File: src/rtl/serial_adder_ctrl.sv
// Bit-serial adder: one full-adder cell walks the operands LSB first, one bit per clock.
// Optional subtract mode is enabled by defining SERIAL_ADDER_SUB_EN (adds the `sub` input).
module serial_adder_ctrl #(
  parameter int WIDTH = 8
) (
  input  logic             clk,
  input  logic             rst,
  input  logic             start,
  input  logic [WIDTH-1:0] op_a,
  input  logic [WIDTH-1:0] op_b,
  input  logic             cin,
`ifdef SERIAL_ADDER_SUB_EN
  input  logic             sub,
`endif
  output logic             busy,
  output logic             done,
  output logic [WIDTH-1:0] sum,
  output logic             cout
);

  localparam int CW = (WIDTH > 2) ? $clog2(WIDTH) : 1;

  localparam logic [1:0] ST_IDLE = 2'd0;
  localparam logic [1:0] ST_RUN  = 2'd1;
  localparam logic [1:0] ST_DONE = 2'd2;

  logic [1:0]       state_q, state_d;
  logic [CW-1:0]    cnt_q, cnt_d;
  logic [WIDTH-1:0] a_q, a_d;
  logic [WIDTH-1:0] b_q, b_d;
  logic             carry_q, carry_d;
  logic [WIDTH-1:0] sum_q, sum_d;
  logic             cout_q, cout_d;

  logic bit_a, bit_b, fa_sum, fa_carry;
  logic [WIDTH-1:0] b_load;
  logic             carry_load;

  // Subtraction is folded into the operand latch: store ~op_b and seed the carry with 1.
`ifdef SERIAL_ADDER_SUB_EN
  assign b_load     = sub ? ~op_b : op_b;
  assign carry_load = sub ? 1'b1 : cin;
`else
  assign b_load     = op_b;
  assign carry_load = cin;
`endif

  // The single full-adder cell, shared by every bit position.
  always_comb begin
    bit_a    = a_q[cnt_q];
    bit_b    = b_q[cnt_q];
    fa_sum   = bit_a ^ bit_b ^ carry_q;
    fa_carry = (bit_a & bit_b) | (bit_b & carry_q) | (bit_a & carry_q);
  end

  always_comb begin
    state_d = state_q;
    cnt_d   = cnt_q;
    a_d     = a_q;
    b_d     = b_q;
    carry_d = carry_q;
    sum_d   = sum_q;
    cout_d  = cout_q;
    case (state_q)
      ST_IDLE: begin
        if (start) begin
          a_d     = op_a;
          b_d     = b_load;
          carry_d = carry_load;
          cnt_d   = '0;
          sum_d   = '0;
          cout_d  = 1'b0;
          state_d = ST_RUN;
        end
      end
      ST_RUN: begin
        sum_d[cnt_q] = fa_sum;
        carry_d      = fa_carry;
        cnt_d        = cnt_q + CW'(1);
        if (cnt_q == CW'(WIDTH - 1)) begin
          cout_d  = fa_carry;
          state_d = ST_DONE;
        end
      end
      ST_DONE: begin
        state_d = ST_IDLE;
      end
      default: begin
        state_d = ST_IDLE;
      end
    endcase
  end

  always_ff @(posedge clk) begin
    if (rst) begin
      state_q <= ST_IDLE;
      cnt_q   <= '0;
      a_q     <= '0;
      b_q     <= '0;
      carry_q <= 1'b0;
      sum_q   <= '0;
      cout_q  <= 1'b0;
    end else begin
      state_q <= state_d;
      cnt_q   <= cnt_d;
      a_q     <= a_d;
      b_q     <= b_d;
      carry_q <= carry_d;
      sum_q   <= sum_d;
      cout_q  <= cout_d;
    end
  end

  assign busy = (state_q == ST_RUN);
  assign done = (state_q == ST_DONE);
  assign sum  = sum_q;
  assign cout = cout_q;

endmodule

File: config.mk
export PLATFORM = ihp-sg13g2
export DESIGN_NAME = serial_adder_ctrl
export DESIGN_NICKNAME = d
export VERILOG_FILES = /design/src/rtl/serial_adder_ctrl.sv
export SDC_FILE = /design/constraint.sdc
export NUM_CORES = 1
export LEC_CHECK = 0
export BUFFER_PORTS_ARGS = -buffer_cell sg13g2_buf_1
export CELL_PAD_IN_SITES_DETAIL_PLACEMENT = 1
export CELL_PAD_IN_SITES_GLOBAL_PLACEMENT = 2
export CORE_ASPECT_RATIO = 2
export CORE_UTILIZATION = 40
export CTS_CLUSTER_DIAMETER = 50
export DETAILED_ROUTE_END_ITERATION = 8
export GPL_TIMING_DRIVEN = 0
export PLACE_DENSITY_LB_ADDON = 0.1
export SYNTH_ARGS = -nofsm -noshare
export SYNTH_HDL_FRONTEND = slang
export SYNTH_SLANG_ARGS = --single-unit
export TNS_END_PERCENT = 5
File: constraint.sdc
create_clock -name clk -period 3.8 [get_ports clk]
set_clock_uncertainty 0.1 [all_clocks]
set_input_delay 0.38 -clock clk [delete_from_list [all_inputs] [get_ports clk]]
set_output_delay 0.38 -clock clk [all_outputs]
set_load 0.005 [all_outputs]
-- Word-level counts from Yosys, hierarchy flattened
Index checks and enable logic that the tools add are counted.
- muxes and demuxes: 19
- equal/unequal tests: 5
- $add $sub $neg: 1
- reductions and logical operators: 7
- order comparisons: 2
- bitwise operators: 7
- operator list (kind ; number):
    $pmux 8 s2 ; 1
    $bwmux 8 ; 1
    $mux 8 ; 1
    $bmux 1 s3 ; 2
    $mux 1 ; 6
    $pmux 3 s2 ; 1
    $reduce_and 2->1 ; 3
    $lt 3x4->1 const B ; 1
    $mux 2 ; 2
    $pmux 1 s2 ; 2
    $pmux 2 s2 ; 1
    $add 3x1->3 const B ; 1
    $and 1x1->1 ; 3
    $demux 1 s3 ; 1
    $eq 3x3->1 const B ; 1
    $ge 3x1->1 const B ; 1
    $mux 3 ; 1
    $reduce_and 3->1 ; 1
    $eq 2x1->1 const B ; 1
    $eq 2x2->1 const B ; 1
    $logic_not 2->1 ; 1
    $ne 2x1->1 const B ; 1
    $ne 2x2->1 const B ; 1
    $or 1x1->1 ; 2
    3 further kinds ; 4
- bits of input ports: 20
- word-level logic and storage cells: 48
- flip-flop bits (word level): 31
- output and inout bits: 11

-- Depth between registers and ports, before layout
Gate-level depths: netlist of the first run.
- depth after elaboration: 7
- mapped depth: 8
- gate-level depth less buffers: 5

-- Worst setup path after synthesis of the first run
Ideal clock, no wire load.
- path type: register -> register
- start point: reg cnt_q[0]
- end point: reg sum_q[2] (netlist: sum[2])
- clock period less this slack: 1.321 ns
- path buffers: 2
- arrival time: 1.096 ns
- slack: 2.479 ns
- required time: 3.575 ns
- cell stages (with the launch flop): 8
- setup time: 0.125 ns
- cell sequence: dfrbpq_1 -> buf_16 -> mux2_1 -> mux4_1 -> xnor2_1 -> buf_8 -> nand2b_1 -> nand3_1
- longest elaborated chain between the ends: 6
- elaborated cells between the ends (all ways): 13
- those cells by class: 2 x order compare; 8 x mux; 2 x bitwise; 1 x reduce/logical
- ends and longest elaborated chain (item ; line ; RTL):
    from (decl) ; 28 ; logic [CW-1:0] cnt_q, cnt_d;
    from (signal assigned) ; 105 ; cnt_q <= cnt_d;
    $lt 3x4->1 (implied by the code), or another cell as far along ; 77 ; sum_d[cnt_q] = fa_sum;
    $logic_and 1x1->1 (implied by the code), or another cell as far along ; 77 ;
    $mux 1 (implied by the code) or $xor 1x1->1 (tied branches) ; 77, 52 ;
    $demux 1 s3 or $xor 1x1->1 (tied branches) ; 77, 52 ;
    $bwmux 8 * ; 77 ;
    $pmux 8 s2 * ; 64 ; case (state_q)
    to (signal assigned) ; 109 ; sum_q <= sum_d;
    to (decl) ; 32 ; logic [WIDTH-1:0] sum_q, sum_d;
Mark *: on every way between the ends. The rest lies on a longest branch, timed or not. The select of a mux whose other input is x is not followed.
A chain may end at the register's enable or synchronous reset.

-- Worst setup path after layout of the first run
- start point: reg cnt_q[0]
- end point: reg sum_q[6] (netlist: sum[6])
Same word-level chain as after synthesis.

==> results of run 1 <==
==> through the flow <==
| stage | hold WS (ps) | area, um^2 | utilization, % |
|---|---|---|---|
| 3_3_place_gp | 188.1 | 3636 | 46.36 |
| 2_1_floorplan | 177.2 | 3418 | - |
| 3_5_place_dp | 187.6 | 3723 | 47.47 |
| 4_1_cts | 199.9 | 3859 | 49.20 |
| 5_1_grt | 206.9 | 3859 | 49.20 |
| 6_report | 194.8 | 3859 | 49.20 |
==> critical path: cells and delay by family, from the launching register on <==
| family | cells | cell delay [ps] |
|---|---|---|
| muxes | 2 | 400 |
| buffers and inverters | 3 | 430 |
| xor gates and xnor gates | 1 | 280 |
| and+or+nand+nor | 2 | 180 |
| DFF | 1 | 220 |
==> power by group through the flow <==
| stage | combinational [W] | clock (W) | sequential [W] |
|---|---|---|---|
| 5_1_grt | 0.0000875 | 0.000188 | 0.000464 |
| 2_1_floorplan | 0.0000527 | 0 | 0.000467 |
| 3_5_place_dp | 0.0000775 | 0 | 0.000468 |
| 4_1_cts | 0.0000778 | 0.000173 | 0.000463 |
| 6_report | 0.0000773 | 0.000168 | 0.000463 |
| 3_3_place_gp | 0.0000722 | 0 | 0.000468 |
==> final timing paths <==
kind / startpoint / endpoint / slack, ps / cells past startpoint
max: cnt_q[0] / sum[6] / 2060 / 8
max reg2reg: cnt_q[0] / sum[6] / 2060 / 8
min reg2reg: sum[7] / sum[7] / 190 / 2
min: sum[7] / sum[7] / 190 / 2
==> cells by family (layout without fill, tap and decap cells) <==
logic type	count (synthesis)	in the layout
AND/OR/NAND/NOR	113	113
AO/OA/AOI/OAI	29	29
multiplexers	9	9
buffers and inverters	19	71
other	1	31
XOR/XNOR	1	1
flip-flops	31	31
==> per-layer routing <==
layer	track usage, %	up-vias	wire length (um)
Metal1	-	863	-
Metal3	7.794	31	2121
Metal5	0	-	0
Metal2	19.92	701	4470
Metal4	0.2733	0	162
==> registers in the layout, indices dropped and copies added (netlist names) <==
name / flops
a_q: 8
b_q: 8
carry_q: 1
cnt_q: 3
cout: 1
state_q: 2
sum: 8
==> synth_stat cells <==
| cell | count | area share [%] |
|---|---|---|
| nor4_1 | 6 | 2.0 |
| nor2b_1 | 8 | 2.3 |
| nand2b_1 | 15 | 4.3 |
| or2_1 | 2 | 0.57 |
| buf_2 | 1 | 0.28 |
| a22oi_1 | 2 | 0.68 |
| xnor2_1 | 1 | 0.45 |
| or4_1 | 3 | 1.4 |
| buf_16 | 1 | 1.4 |
| nor2_1 | 11 | 2.5 |
| nand3_1 | 21 | 6.0 |
| a21o_1 | 2 | 0.79 |
| inv_1 | 4 | 0.68 |
| nand3b_1 | 2 | 0.79 |
| buf_1 | 12 | 2.7 |
| mux4_1 | 3 | 3.6 |
| dfrbpq_1 | 31 | 47 |
| nand2_1 | 40 | 9.1 |
| o21ai_1 | 5 | 1.4 |
| tiehi | 1 | 0.23 |
| and3_1 | 2 | 0.79 |
| nor3_1 | 2 | 0.57 |
| mux2_1 | 6 | 3.4 |
| nand4_1 | 1 | 0.34 |
| a21oi_1 | 20 | 5.7 |
| buf_8 | 1 | 0.74 |
==> placed cells by master, fill, tap and decap left out, types with 3 or more instances in the layout <==
master | Yosys | final
tiehi | 1 | 31
or4_1 | 3 | 3
buf_1 | 12 | 54
dfrbpq_1 | 31 | 31
a21oi_1 | 20 | 20
nor2b_1 | 8 | 8
nand2b_1 | 15 | 15
mux2_1 | 6 | 6
nand3_1 | 21 | 21
inv_1 | 4 | 5
nand2_1 | 40 | 40
o21ai_1 | 5 | 5
nor2_1 | 11 | 11
nor4_1 | 6 | 6
buf_4 | 0 | 9
mux4_1 | 3 | 3
==> cell type report <==
type / instances / area [um^2]
Fill cell: 587 / 3984
Sequential cell: 31 / 1519
Multi-Input combinational cell: 152 / 1488
Timing Repair Buffer: 42 / 304.8
Tie cell: 31 / 225.0
Buffer: 15 / 165.1
Clock buffer: 9 / 130.6
Inverter: 4 / 21.77
Clock inverter: 1 / 5.443
==> results_dict.tcl, run 1 <==
set metrics [dict create \
    hold_class "reg2reg" \
    hpwl_um 5524 \
    cts_max_level 3 \
    power.internal_w 0.0005793 \
    ctsResizeCount 0 \
    fmax_mhz 573.9 \
    grt_use_total_pct 6.644 \
    via_per_inst 5.596 \
    initial_core_util_pct 40.81 \
    p_switching_w 0.0001285 \
    syn_inst 203 \
    fin_crit_ps 1743 \
    crit_slowest_cell "xnor2_1" \
    status "finished, final reports clean" \
    post-route-drc-count 0 \
    critPathKind "reg2reg" \
    fin_ws_ps 2057 \
    drtIter0Drc 54 \
    worstPathCellList "buf_16, mux2_1, mux4_1, xnor2_1, buf_8, buf_1, nand3_1, nand3b_1" \
    drv_fanout 0 \
    syn-cell-area_um2 3201 \
    pre_cts_ws_ps 2070 \
    diodes 0 \
    dieWidth_um 98.25 \
    port_buffers 30 \
    drv_cap 0 \
    clkPwrFrac_pct 23.7 \
    die_area_um2 15870 \
    cts_hold_buf 0 \
    cts_buffers 9 \
    switching_share_pct 18.15 \
    tightest_slew_ps 425.5 \
    grt_pass1_wl_um 11060 \
    grt.overflow.total 0 \
    finalHoldViolations 0 \
    postCtsSetupBuffers 0 \
    worst_ep_arrival_time_ps 1740 \
    ys_seq_area_share_pct 47.45 \
    place_congestion 0.4892 \
    clockRootBuffer "buf_4" \
    slew_viol_final 0 \
    wl_per_cell_um 23.70 \
    ys_warn_count 1 \
    cts_tree "built" \
    critPathMaxFanout 8 \
    p_leak_nw 233.7 \
    setup_tns_ps 0 \
    slowest_delay_ps 280 \
    place_inst 275 \
    seq_power_share_pct 65.4 \
    finalNonFillerCells 285 \
    clk_pin_slew_ps 40 \
    synth.area.mux_share_pct 6.973 \
    wirelength_um 6754 \
    fin_nets 306 \
    core_area_um2 7844 \
    finalCritPeriodShare_pct 45.86 \
    vias 1595 \
    tap_cells 0 \
    critPathLaunchType "register" \
    rsz0062_at_grt "no" \
    drt_first_pass_iters 4 \
    setup_viol 0 \
    power_per_cell_area_nw_per_um2 183.5 \
    synth_comb_area_leader "simple AND/OR/NAND/NOR gates" \
    postRouteAntennaNets 0 \
    clkLatencyLatePin_ps 220 \
    power_frac_comb_pct 10.9 \
    synth_xor_area_share_pct 0.4535 \
    antenna_found_initial 0 \
    cp-end-kind "register" \
    cts_sinks 31 \
    grt_pass1_vias 1665 \
    area_growth_syn_to_layout_pct 20.58 \
    p_total_w 0.0007081 \
    synth-simple-area-share_pct 30.50 \
    rows 33 \
    vdd_drop_max_v 0.001422 \
    cts_buffer_depth 2 \
    drive_gt1_share_pct 4.211 \
    cp_data_required_time_ps 3800 \
    synth_area_per_cell_um2 15.77 \
    ioPinCount 31 \
    slew_headroom_pct 83.03 \
    die_y_um 161.5 \
    synth-compound-area-share_pct 8.558 \
    synthDistinctLibCells 26 \
    grt_max_degree 9 \
    ys_ff_latch 31 \
]
Power figures use the tool's default switching activity.
==> run 2: changes to the inputs <==
CORE_UTILIZATION = 37   (was 40)
clock period = 1.7 ns   (was 3.8 ns; I/O delays follow)
==> results_dict.tcl, run 2 (same netlist as run 1, synthesis figures left out) <==
set metrics [dict create \
    dieWidth_um 100.8 \
    diodes 0 \
    finalHoldViolations 0 \
    fin_nets 312 \
    cts_buffer_depth 2 \
    critPathTopFamily "multiplexers" \
    cts_tree "built" \
    tightest_slew_ps 409.2 \
    rsz0062_at_grt "no" \
    slew_headroom_pct 83.68 \
    cts_buffers 9 \
    cp-end-kind "register" \
    wl_per_cell_um 23.19 \
    critPathLaunchType "register" \
    regToRegEndpoint "sum[2]" \
    vias 1561 \
    fillers 629 \
    die_y_um 166.5 \
    final_common_cell "buf_1" \
    rows 34 \
    power_per_cell_area_nw_per_um2 401.8 \
    place_congestion 0.4768 \
    slowest_delay_ps 250 \
    port_buffers 30 \
    drtIter0Drc 73 \
    clk_pin_slew_ps 40 \
    antenna_found_initial 0 \
    worstPathCellList "buf_16, mux2_1, mux4_1, xnor2_1, buf_8, buf_1, nand3_1, nand3_1" \
    p_leak_nw 262.1 \
    critPathMaxFanout 8 \
    status "finished, final reports clean" \
    grt_pass1_vias 1615 \
    core_area_um2 8390 \
    hpwl_um 5446 \
    crit_start "cnt_q[0]" \
    initial_core_util_pct 38.15 \
    crit_cells 8 \
    pre_cts_ws_ps -22.18 \
    drv_cap 0 \
    finalCritPeriodShare_pct 93.86 \
    cp_data_required_time_ps 1700 \
    wirelength_um 6748 \
    fin_ws_ps 104.4 \
    regToRegSetupSlack_ps 100 \
    crit_path_frequent_cell "nand3_1" \
    clkLatencyLatePin_ps 220 \
    critPathCapture "sum[2]" \
    most-common-layout-cells "buf_1 (53), nand2_1 (40), dfrbpq_1 (31), tiehi (31), nand3_1 (21)" \
    drt_first_pass_iters 4 \
    path_buf_inv 3 \
    via_per_inst 5.364 \
    p_total_w 0.001588 \
    worst_ep_arrival_time_ps 1590 \
    setup_viol 0 \
    tap_cells 0 \
    cts_sinks 31 \
    critPathKind "reg2reg" \
    grt.overflow.total 0 \
    grt_use_total_pct 6.150 \
    fmax_mhz 626.7 \
    clockRootBuffer "buf_4" \
    grt_max_degree 9 \
    ioPinCount 31 \
    ff_latch_area_um2 1519 \
    vdd_drop_max_v 0.003951 \
    drive_gt1_share_pct 4.811 \
    slew_viol_final 0 \
    hold_class "in2reg" \
    drv_fanout 0 \
    postRouteAntennaNets 0 \
    die_area_um2 16780 \
    post-route-drc-count 0 \
    r2r_start "cnt_q[0]" \
    area_growth_syn_to_layout_pct 23.47 \
    grt_pass1_wl_um 10710 \
    worst_r2r_path_depth 8 \
    crit_slowest_cell "mux4_1" \
    multi_input_area_um2 1488 \
    cts_max_level 3 \
    fin_crit_ps 1596 \
]
## run 2: cell types whose count changed in the layout (fill, tap and decap cells not counted)
cell | before | now
buf_2 | 1 | 3
dlygate4sd3_1 | 0 | 5
buf_1 | 54 | 53
## run 2: metrics by stage
step                hold slack (ps)  cells  utilization (%)  TNS [ps]  cell area, um^2
finish                        15.95    291            47.10         0             3952
floorplan                     146.1    233                -         0             3418
global route                  4.344    291            47.10         0             3952
global placement              188.6    263            43.34         0             3636
detailed placement            188.4    275            44.38    -75.36             3723
CTS                           4.153    286            46.09         0             3866
## run 2: worst min path at each step
stage,from,slack (ps),depth (start not counted),endpoint
after floorplan,rst,150,1,state_q[1]
after global placement,b_q[3],190,2,b_q[3]
after detailed placement,b_q[1],190,2,b_q[1]
after CTS,op_a[1],4,3,a_q[1]
after global routing,op_a[5],4,3,a_q[5]
final,op_b[0],20,3,b_q[0]
## run 2: tightest hold or removal path, stage by stage
cell and delay [ps]:
buf_1 50, nand2_1 30, a21oi_1 50
## run 2: what timing repair did
action                                 CTS  global route
endpoints found under the hold margin    0             5
gates resized for setup                  0             2
pin swaps                                1             0
setup buffers                            1             0
hold buffers                             0             5
setup endpoints to repair                5             6
## run 2: area by class of cell
cell class / count / area share (%)
sequential: 31 / 38.43
multi-input combinational: 152 / 37.65
timing repair buffer: 48 / 10.06
tie: 31 / 5.693
buffer: 15 / 4.178
clock buffer: 9 / 3.306
inverter: 4 / 0.5510
clock inverter: 1 / 0.1377
## run 2: power by group
group	internal, W	switching (W)
Sequential	0.00102	0.0000106
Clock	0.000195	0.000177
Combinational	0.0000838	0.0000976
## run 2: per-layer routing
| layer | wire length (um) | part of all wire, % | global-route usage (%) | vias to the layer above |
|---|---|---|---|---|
| Metal1 | - | - | - | 873 |
| Metal2 | 4511 | 67 | 18.33 | 669 |
| Metal3 | 2088 | 31 | 7.217 | 19 |
| Metal4 | 148 | 2.2 | 0 | 0 |
| Metal5 | 0 | 0 | 0 | - |
